`config.mk`:
```
export PLATFORM = ihp-sg13g2
export DESIGN_NAME = mux_2level_ccff_shadow
export DESIGN_NICKNAME = d
export VERILOG_FILES = /design/src/rtl/mux_2level_ccff_shadow.sv
export SDC_FILE = /design/constraint.sdc
export NUM_CORES = 1
export LEC_CHECK = 0
export BUFFER_PORTS_ARGS = -buffer_cell sg13g2_buf_2
export CORE_MARGIN = 22
export CORE_UTILIZATION = 30
export DETAILED_ROUTE_END_ITERATION = 6
export GPL_ROUTABILITY_DRIVEN = 0
export SETUP_SLACK_MARGIN = 0.15
export SLEW_MARGIN = 5
export SYNTH_ARGS = -nofsm -noshare
export SYNTH_HDL_FRONTEND = slang
export SYNTH_SLANG_ARGS = --single-unit
```
`constraint.sdc`:
```
create_clock -name prog_clk -period 2.9 [get_ports prog_clk]
set_input_delay 0.87 -clock prog_clk [delete_from_list [all_inputs] [get_ports prog_clk]]
set_output_delay 0.87 -clock prog_clk [all_outputs]
set_load 0.05 [all_outputs]
```
`src/rtl/mux_2level_ccff_shadow.sv`:
```
// Two-level one-hot routing mux with a serial configuration chain and a shadow register.
// Only a validated commit updates the active selection, so live routing never glitches.
module mux_2level_ccff_shadow #(
    parameter  int NUM_INPUTS = 20,
    parameter  int BASIS_SIZE = 5,
    localparam int NUM_GROUPS = (NUM_INPUTS + BASIS_SIZE - 1) / BASIS_SIZE,
    localparam int MEM_SIZE   = BASIS_SIZE + NUM_GROUPS,
    localparam int CNT_W      = $clog2(MEM_SIZE + 1)
) (
    input  logic                  prog_clk,
    input  logic                  pReset,
    input  logic                  ccff_head,
    input  logic                  shift_en,
    input  logic                  commit,
    input  logic [NUM_INPUTS-1:0] in,
    output logic                  out,
    output logic                  ccff_tail,
    output logic                  cfg_valid,
    output logic                  cfg_error,
    output logic [CNT_W-1:0]      bit_count
);

    localparam logic [CNT_W-1:0] MEM_CNT = CNT_W'(MEM_SIZE);
    localparam int PAD_W = NUM_GROUPS * BASIS_SIZE;

    logic [MEM_SIZE-1:0]   sr_q, sr_d;
    logic [MEM_SIZE-1:0]   active_q, active_d;
    logic                  valid_q, valid_d;
    logic                  err_q, err_d;
    logic [CNT_W-1:0]      cnt_q, cnt_d;

    logic [BASIS_SIZE-1:0] l1_field;
    logic [NUM_GROUPS-1:0] l2_field;
    logic                  range_ok;
    logic                  sr_legal;

    logic [PAD_W-1:0]      in_pad;
    logic [NUM_GROUPS-1:0] grp_out;

    always_ff @(posedge prog_clk or posedge pReset) begin
        if (pReset) begin
            sr_q     <= '0;
            active_q <= '0;
            valid_q  <= 1'b0;
            err_q    <= 1'b0;
            cnt_q    <= '0;
        end else begin
            sr_q     <= sr_d;
            active_q <= active_d;
            valid_q  <= valid_d;
            err_q    <= err_d;
            cnt_q    <= cnt_d;
        end
    end

    // Legality of the word currently sitting in the chain
    always_comb begin
        l1_field = sr_q[BASIS_SIZE-1:0];
        l2_field = sr_q[MEM_SIZE-1:BASIS_SIZE];
        range_ok = 1'b0;
        for (int g = 0; g < NUM_GROUPS; g++) begin
            for (int b = 0; b < BASIS_SIZE; b++) begin
                if (g * BASIS_SIZE + b < NUM_INPUTS) begin
                    range_ok = range_ok | (l1_field[b] & l2_field[g]);
                end
            end
        end
        sr_legal = (cnt_q == MEM_CNT) && $onehot(l1_field) && $onehot(l2_field) && range_ok;
    end

    always_comb begin
        sr_d     = sr_q;
        active_d = active_q;
        valid_d  = valid_q;
        err_d    = err_q;
        cnt_d    = cnt_q;
        if (shift_en) begin
            sr_d = {sr_q[MEM_SIZE-2:0], ccff_head};
            if (cnt_q != MEM_CNT) begin
                cnt_d = cnt_q + 1'b1;
            end
            // A commit racing a shift would latch a half-moved word, so it is refused
            if (commit) begin
                err_d = 1'b1;
            end
        end else if (commit) begin
            cnt_d = '0;
            if (sr_legal) begin
                active_d = sr_q;
                valid_d  = 1'b1;
                err_d    = 1'b0;
            end else begin
                err_d = 1'b1;
            end
        end
    end

    always_comb begin
        in_pad                 = '0;
        in_pad[NUM_INPUTS-1:0] = in;
        for (int g = 0; g < NUM_GROUPS; g++) begin
            grp_out[g] = 1'b0;
            for (int b = 0; b < BASIS_SIZE; b++) begin
                grp_out[g] = grp_out[g] | (in_pad[g * BASIS_SIZE + b] & active_q[b]);
            end
        end
        out = valid_q & (|(grp_out & active_q[MEM_SIZE-1:BASIS_SIZE]));
    end

    assign ccff_tail = sr_q[MEM_SIZE-1];
    assign cfg_valid = valid_q;
    assign cfg_error = err_q;
    assign bit_count = cnt_q;

endmodule

```
==> results of run 1 <==
-- path summary, 6_finish.rpt --
kind / endpoint / cells after the start
setup / recovery: out / 6
hold / removal: cfg_error$_DFFE_PP0P_ / 2
setup reg to reg: active_q[8]$_DFFE_PP0P_ / 5
hold reg to reg: cfg_error$_DFFE_PP0P_ / 2
max in group asynchronous: sr_q[7]$_DFFE_PP0P_ / 3
min in group asynchronous: active_q[4]$_DFFE_PP0P_ / 2
-- layout make-up --
class	instances	area, um^2	share of cell area, %
Inverter	8	43.55	1.706
Clock buffer	5	72.58	2.843
Timing Repair Buffer	37	326.6	12.79
Multi-Input combinational cell	81	934.4	36.60
Sequential cell	24	1176	46.06
-- cells by family (layout without fill, tap and decap cells) --
family / Yosys count / after routing / share of synthesized area [%]
AND/OR/NAND/NOR: 29 / 29 / 11.88
AO/OA/AOI/OAI: 30 / 30 / 13.51
buffers and inverters: 11 / 50 / 4.044
XOR/XNOR: 8 / 8 / 5.282
multiplexers: 14 / 14 / 11.80
flip-flops: 24 / 24 / 53.48
-- layer usage --
layer / global-route usage, % / wire length, um
Metal2: 6.180 / 1667
Metal3: 6.706 / 2157
Metal4: 0 / 24
Metal5: 0 / 0
-- power groups by stage --
stage / Sequential, uW / Combinational (uW) / Clock [uW]
6_report: 531 / 153 / 126
5_1_grt: 536 / 168 / 140
4_1_cts: 532 / 155 / 131
3_5_place_dp: 537 / 155 / 0
3_3_place_gp: 537 / 152 / 0
2_1_floorplan: 553 / 91.4 / 0
-- flip-flops by register name (all words and copies together), names as in the netlist --
register and count:
active_q 9, cfg_error 1, bit_count 4, cfg_valid 1, sr_q 9
-- stage by stage --
step / total power (uW) / setup slack, ns / utilization, %
2_1_floorplan: 644.5 / 0.6420 / -
3_3_place_gp: 688.3 / 0.5587 / 34.91
3_5_place_dp: 692.1 / 0.5639 / 34.91
4_1_cts: 818.6 / 0.5587 / 35.93
5_1_grt: 844.3 / 0.4788 / 35.93
6_report: 810.5 / 0.5543 / 35.93
-- worst reg2reg max path, stage delays in order, from the launching register on --
cell	delay, ns
dfrbpq_1	0.23
xor2_1	0.14
a22oi_1	0.14
nand4_1	0.36
nor2_2	0.29
mux2_1	0.21
-- synth_stat cells (2+ instances only) --
| master | instances |
|---|---|
| nand4_1 | 3 |
| xor2_1 | 2 |
| a21oi_1 | 6 |
| dfrbpq_1 | 24 |
| mux2_1 | 11 |
| inv_1 | 8 |
| a22oi_1 | 12 |
| nand3_1 | 6 |
| nand2_1 | 11 |
| mux2_2 | 3 |
| o21ai_1 | 11 |
| xnor2_1 | 6 |
==> impl_results.md, run 1 <==
- Outcome: complete, no violations
- Antenna violations before repair: 0
- Root buf cell: buf_4
- Synth top area share: a little over half
- Hold_buf cts: 0
- Rows: 22
- Syn Nets: approximately 140
- Placement Cell Area: between 2000 and 2500 um^2
- Core area: just over 7000 um^2
- Pre-Repair DR Iteration Count: 4
- Commonest non-fill, non-tap cell in the layout: buf_2
- Die extent in y: around 130 um
- Fill count: between 400 and 500
- Yosys top cell by area: dfrbpq_1
- WP buf/inv: 2
- Main area contributors after synthesis: dfrbpq_1, mux2_1, a22oi_1
- Worst-margin pin slew: between 0.3 and 0.4 ns
- Period utilisation layout: 80.88%
- Crit end category: output pin
- Highest-count cells in the layout ignoring fill and taps: buf_2, dfrbpq_1, a22oi_1
- Wire length per cell: 24.83 um
- Critical Path Start: in[6]
- Largest net degree at the start of global routing: 9
- Post-Layout Cell Count: 155
- FF-to-FF Start: sr_q[0]$_DFFE_PP0P_
- Seq/Total Area, Yosys: roughly 53%
- Max IR drop VDD: 2899 uV
- Comb power frac: 18.9%
- Total GRT Usage: between 3 and 4%
- Fmax: between 400 and 500 MHz
- Synth Register Bits: 24
- Synth Flop Type: dfrbpq_1
- Finished Cell Area: 2553 um^2
- Yosys warns: 1
- Syn_area_per_cell: 18.96 um^2
- Final setup vio count: 0
- Fraction of layout cells with a size suffix above 1: between 20% and 30%
- Sw Pwr: about 180 uW
- HP Start: cfg_error$_DFFE_PP0P_
- Class of the worst hold path: flop to flop
- Post-Syn Area: between 2000 and 2500 um^2
- Worst R2R Setup Slack: 1.43 ns
- Crit Path Max Fanout: 1
- Startpoint Class: primary input
- Post-synthesis cell type count: 25
- Post-CTS resize count: 0
- Max-slew violation count: 0
- Final min period: roughly 2.3 ns
- TritonCTS Buffers: 5
- Clock skew: about 0.0032 ns
- Antenna-violating nets left: 0
- Die Wd: around 130 um
- Critical Path Max Stage Delay: roughly 0.15 ns
- Static Leak: 0.2949 uW
- Worst EP required: ~2.0 ns
- RSZ-0062 raised after global routing: false
- Synth Instances: between 100 and 150
- Critical-path top delay cell: buf_2
- # clock sinks: 24
- Via count: 930
- Postcts setup bufs: 0
- Arrival @ worst endpoint: 1.48 ns
- Taps Inserted: 0
- First-pass GRT wire length: 6.076 mm
- Final nets: 182
- CTS tree: done
- CP Cell Sequence: buf_2 > a22oi_1 > nand3_1 > a22oi_1 > a21oi_1 > buf_2
- Post-Route Setup TNS: 0 ns
- Maxcap violations: 0
- Placed cell count: 150
- Initial core utilization: 30.95%
- Crit path kind: primary input to output pin
- Vias per inst: approximately 6.0
- Initial DRC Count: 48
- Clock transition at path regs: 0.04 ns
- Htree depth: 2
- Grt ovf: 0
- Post-DP HPWL: 3.172 mm
- I/O pin total: 33
- Port bufs: 32
- Power Density: 317.5 nW/um^2
- Internal: around 630 uW
- Max-fanout violation count: 0
- Residual DRC count: 0
- Bufs on Longest Clock Path: 2
- Clock share of power: between 15 and 20%
- P&R area growth vs syn: 16.09%
- Wirelength, routed: around 3.8 mm
- Vias in the first global route: roughly 1,000
- Slew headroom: 84.97%
- Cell family with most CP delay: compound AO/OA/AOI/OAI gates
- Full die area: between 15,000 and 20,000 um^2
- Worst skew pair latency: roughly 0.19 ns
- ANT cells: 0
- Switching Share: ~22%
- Hold Slack: 0.2932 ns
- Final hold vios: 0
- Seq pwr share: about 66%
Power figures use the tool's default switching activity.
==> run 2: changes to the inputs <==
Clock period 2.9 ns to 1.9 ns, I/O delays scaled along.
==> impl_results.md, run 2 (same netlist as run 1, synthesis figures left out) <==
- Final nets: between 150 and 200
- Initial core utilization: 30.95%
- CP Cell Sequence: buf_2 > a22oi_1 > nand3_1 > a22oi_1 > a21oi_2 > buf_8
- RSZ-0062 raised after global routing: false
- Antenna-violating nets left: 0
- Setup ws final: between 0.15 and 0.2 ns
- Post-CTS resize count: 0
- Postcts setup bufs: 0
- Fraction of layout cells with a size suffix above 1: 27.56%
- Outcome: complete, no violations
- Wirelength, routed: 3.942 mm
- Worst-margin pin slew: 0.2434 ns
- First-pass GRT wire length: between 6 and 7 mm
- Max-slew violation count: 0
- Rows: 22
- Static Leak: 0.2946 uW
- Period utilisation layout: 90.99%
- Finished Cell Area: 2580 um^2
- Pre-Repair DR Iteration Count: 4
- Post-DP HPWL: ~3.3 mm
- Final hold vios: 0
- Worst skew pair latency: between 0.15 and 0.2 ns
- Crit Path Max Fanout: 1
- Htree depth: 2
- Placement Cell Area: around 2500 um^2
- Via count: 940
- Fmax: roughly 580 MHz
- Worst EP required: about 1.3 ns
- Wire length on Metal2: approximately 1.8 mm
- Maxcap violations: 0
- Bufs on Longest Clock Path: 2
- Arrival @ worst endpoint: between 1 and 1.5 ns
- Crit path kind: primary input to output pin
- P&R area growth vs syn: 17.33%
- Root buf cell: buf_4
- Final setup vio count: 0
- Startpoint Class: primary input
- Die extent in y: 129.6 um
- Vias in the first global route: between 1,000 and 1,500
- Antenna violations before repair: 0
- Class of the worst hold path: flop to flop
- Core area: 7105 um^2
- Final min period: approximately 1.7 ns
- Metal3 Usage GRT: 6.665%
- Highest-count cells in the layout ignoring fill and taps: buf_2, dfrbpq_1, a22oi_1
- Grt Metal4 use: 0%
- Taps Inserted: 0
- Final Power: between 1000 and 1500 uW
- Post-Route Setup TNS: 0 ns
- Initial DRC Count: 34
- ANT cells: 0
- Commonest non-fill, non-tap cell in the layout: buf_2
- Global routing's busiest layer: Metal3
- Crit path top cell by count: a22oi_1
- Fin util: 36.31%
- Crit end category: output pin
- Wire length per cell: ~25 um
- # clock sinks: 24
- Full die area: about 17,000 um^2
- Max-fanout violation count: 0
- Die Wd: 129.6 um
- Metal4 WL: 2 um
- Residual DRC count: 0
- Setup WS pre-CTS: around 0.16 ns
- Critical-path top delay cell: a22oi_1
- Vias per inst: between 6 and 7
- Grt ovf: 0
- CTS tree: done
- Critical Path Max Stage Delay: 0.13 ns
- Clock transition at path regs: about 0.040 ns
- Max IR drop VDD: approximately 6300 uV
- Grt Metal2 use: between 6 and 7%
- I/O pin total: 33
- TritonCTS Buffers: 5
- Total GRT Usage: under 10%
- Slew headroom: 90.29%
- Largest net degree at the start of global routing: 9
- Power Density: 484.0 nW/um^2
- Metal3 routed WL: 2.185 mm
- Clock skew: ~0.003 ns
- Hold_buf cts: 0
- Port bufs: 32
- Fill count: around 460
==> run 2: layout make-up <==
class	count	area, um^2	share of cell area (%)
inverters	8	43.55	1.688
clock buffers	5	72.58	2.813
flip-flops and latches	24	1176	45.57
repair buffers	38	348.4	13.50
multi-input cells	81	939.9	36.43
==> run 2: final timing paths <==
check                                      start                 endpoint  slack (ns)  cells after the start
max                                        in[4]                      out        0.17                      6
min                        cfg_error$_DFFE_PP0P_    cfg_error$_DFFE_PP0P_        0.29                      2
max reg2reg                  sr_q[0]$_DFFE_PP0P_  active_q[6]$_DFFE_PP0P_        0.47                      5
min reg2reg                cfg_error$_DFFE_PP0P_    cfg_error$_DFFE_PP0P_        0.29                      2
max in group asynchronous                 pReset  active_q[7]$_DFFE_PP0P_        0.88                      3
min in group asynchronous                 pReset      sr_q[2]$_DFFE_PP0P_        0.73                      2
==> run 2: layer usage <==
layer | up-vias | share of wire (%)
Metal4 | 0 | 0.051
Metal3 | 2 | 55
Metal2 | 420 | 44
Metal1 | 518 | -
Metal5 | - | 0
==> run 2: worst max-delay path: cells and delay by family <==
kind | cells | cell delay [ns]
compound gates | 3 | 0.33
buf+inv | 2 | 0.16
simple gates | 1 | 0.09
==> run 2: through the flow <==
| stage | hold slack, ns | cells |
|---|---|---|
| floorplan | 0.2994 | 116 |
| global placement | 0.2825 | 151 |
| detailed placement | 0.2857 | 151 |
| CTS | 0.2974 | 156 |
| global route | 0.3226 | 156 |
| finish | 0.2920 | 156 |
==> run 2: power breakdown <==
part	switching [uW]	internal [uW]	total (uW)
clock network	101	97.0	198
registers	56.3	755	811
logic	127	113	240
total	284	965	1250
==> run 3: changes to the inputs <==
Settings changed: CTS_CLUSTER_DIAMETER from default to 50, MAX_ROUTING_LAYER from default to Metal4.
==> impl_results.md, run 3 (same netlist as run 1, synthesis figures left out) <==
- Cell family with most CP delay: compound AO/OA/AOI/OAI gates
- CP Cell Sequence: buf_2 > a22oi_1 > nand3_1 > a22oi_1 > a21oi_2 > buf_8
- Clock skew: 0.003528 ns
- Worst EP required: 1.33 ns
- Htree depth: 2
- Arrival @ worst endpoint: 1.16 ns
- Maxcap violations: 0
- HP Start: cfg_error$_DFFE_PP0P_
- Final setup vio count: 0
- Post-Route Setup TNS: 0 ns
- Crit Path Max Fanout: 1
- Setup WS pre-CTS: between 0.15 and 0.2 ns
- Metal3 routed WL: 2.172 mm
- Period utilisation layout: slightly above 90%
- Hold Slack: 0.2936 ns
- I/O pin total: 33
- Vias per inst: 5.994
- Startpoint Class: primary input
- Bufs on Longest Clock Path: 2
- Worst skew pair latency: approximately 0.19 ns
- Max IR drop VDD: between 6000 and 7000 uV
- Max-fanout violation count: 0
- Grt ovf: 0
- Max-slew violation count: 0
- Initial core utilization: between 30% and 40%
- # clock sinks: 24
- Final nets: between 150 and 200
- Total GRT Usage: about 4.6%
- ANT cells: 0
- Placed cell count: 151
- Fraction of layout cells with a size suffix above 1: 27.56%
- Antenna-violating nets left: 0
- Via count: around 940
- Initial DRC Count: 39
- Final min period: roughly 1.7 ns
- Root buf cell: buf_4
- Taps Inserted: 0
- Die Wd: about 130 um
- FF-to-FF Start: sr_q[0]$_DFFE_PP0P_
- Critical-path top delay cell: a22oi_1
- Metal4 WL: 4 um
- Commonest non-fill, non-tap cell in the layout: buf_2
- Critical Path Max Stage Delay: approximately 0.13 ns
- Outcome: complete, no violations
- Fin util: 36.31%
- Setup ws final: approximately 0.17 ns
- Full die area: between 15,000 and 20,000 um^2
- Fmax: roughly 580 MHz
- Final hold vios: 0
- Largest net degree at the start of global routing: 9
- Crit path kind: primary input to output pin
- Port bufs: 32
- Highest-count cells in the layout ignoring fill and taps: buf_2, dfrbpq_1, a22oi_1
- Post-Layout Cell Count: about 160
- Die extent in y: 129.6 um
- WP buf/inv: 2
- CTS tree: done
- Rows: 22
- First-pass GRT wire length: 6.350 mm
- Crit path top cell by count: a22oi_1
- RSZ-0062 raised after global routing: false
- Critical Path Start: in[4]
- Post-DP HPWL: ~3.3 mm
- Core area: just over 7000 um^2
- Crit end category: output pin
- Power Density: approximately 480 nW/um^2
- Wire length per cell: approximately 25 um
- Residual DRC count: 0
- TritonCTS Buffers: 5
- Wire length on Metal2: 1.754 mm
- Postcts setup bufs: 0
- Hold_buf cts: 0
- Worst-margin pin slew: 0.2427 ns
- Wirelength, routed: slightly below 4 mm
- Slew headroom: approximately 90%
- Static Leak: 0.2946 uW
- Fill count: 464
- Pre-Repair DR Iteration Count: 4
- Class of the worst hold path: flop to flop
- Antenna violations before repair: 0
- Clock transition at path regs: around 0.040 ns
- Vias in the first global route: 1,040
- P&R area growth vs syn: 17.33%
-- run 3: cell counts in the layout (fill, tap and decap cells not counted) --
No cell type changed its count.
-- run 3: power breakdown --
group | internal, uW | switching [uW]
clock | 96.9 | 99.6
sequential | 755 | 56.5
combinational | 113 | 126
-- run 3: repair_timing --
action                                  4_1_cts  5_1_grt
resized for setup                             0        3
hold endpoints to repair                      0        0
endpoints found under the setup margin        0        1
-- run 3: metrics by stage --
| step | cell area, um^2 | power [uW] |
|---|---|---|
| final | 2580 | 1248 |
| after global placement | 2488 | 1053 |
| after CTS | 2560 | 1252 |
| after floorplan | 2199 | 983.7 |
| after global routing | 2580 | 1297 |
| after detailed placement | 2488 | 1057 |
-- run 3: final cells by class --
type                            count  area (um^2)  area share, %
Timing Repair Buffer               38        348.4          13.50
Clock buffer                        5        72.58          2.813
Sequential cell                    24         1176          45.57
Multi-Input combinational cell     81        939.9          36.43
Inverter                            8        43.55          1.688
-- run 3: worst paths after layout --
kind                            cells past startpoint  slack [ns]                      end
max in group asynchronous                           3        0.89  active_q[7]$_DFFE_PP0P_
worst max-delay path                                6        0.17                      out
min in group asynchronous                           2        0.73      sr_q[2]$_DFFE_PP0P_
worst max register to register                      5        0.47  active_q[6]$_DFFE_PP0P_
worst min-delay path                                2        0.29    cfg_error$_DFFE_PP0P_
worst min register to register                      2        0.29    cfg_error$_DFFE_PP0P_
-- run 3: tightest hold or removal path, cell delays in order (launching register included) --
cell and delay (ns):
dfrbpq_1 0.18, inv_1 0.03, a21oi_1 0.05
-- run 3: layer usage --
metal / global-route usage [%] / share of wire [%]
Metal5: - / 0
Metal2: 6.508 / 45
Metal3: 6.706 / 55
Metal4: 0 / 0.10
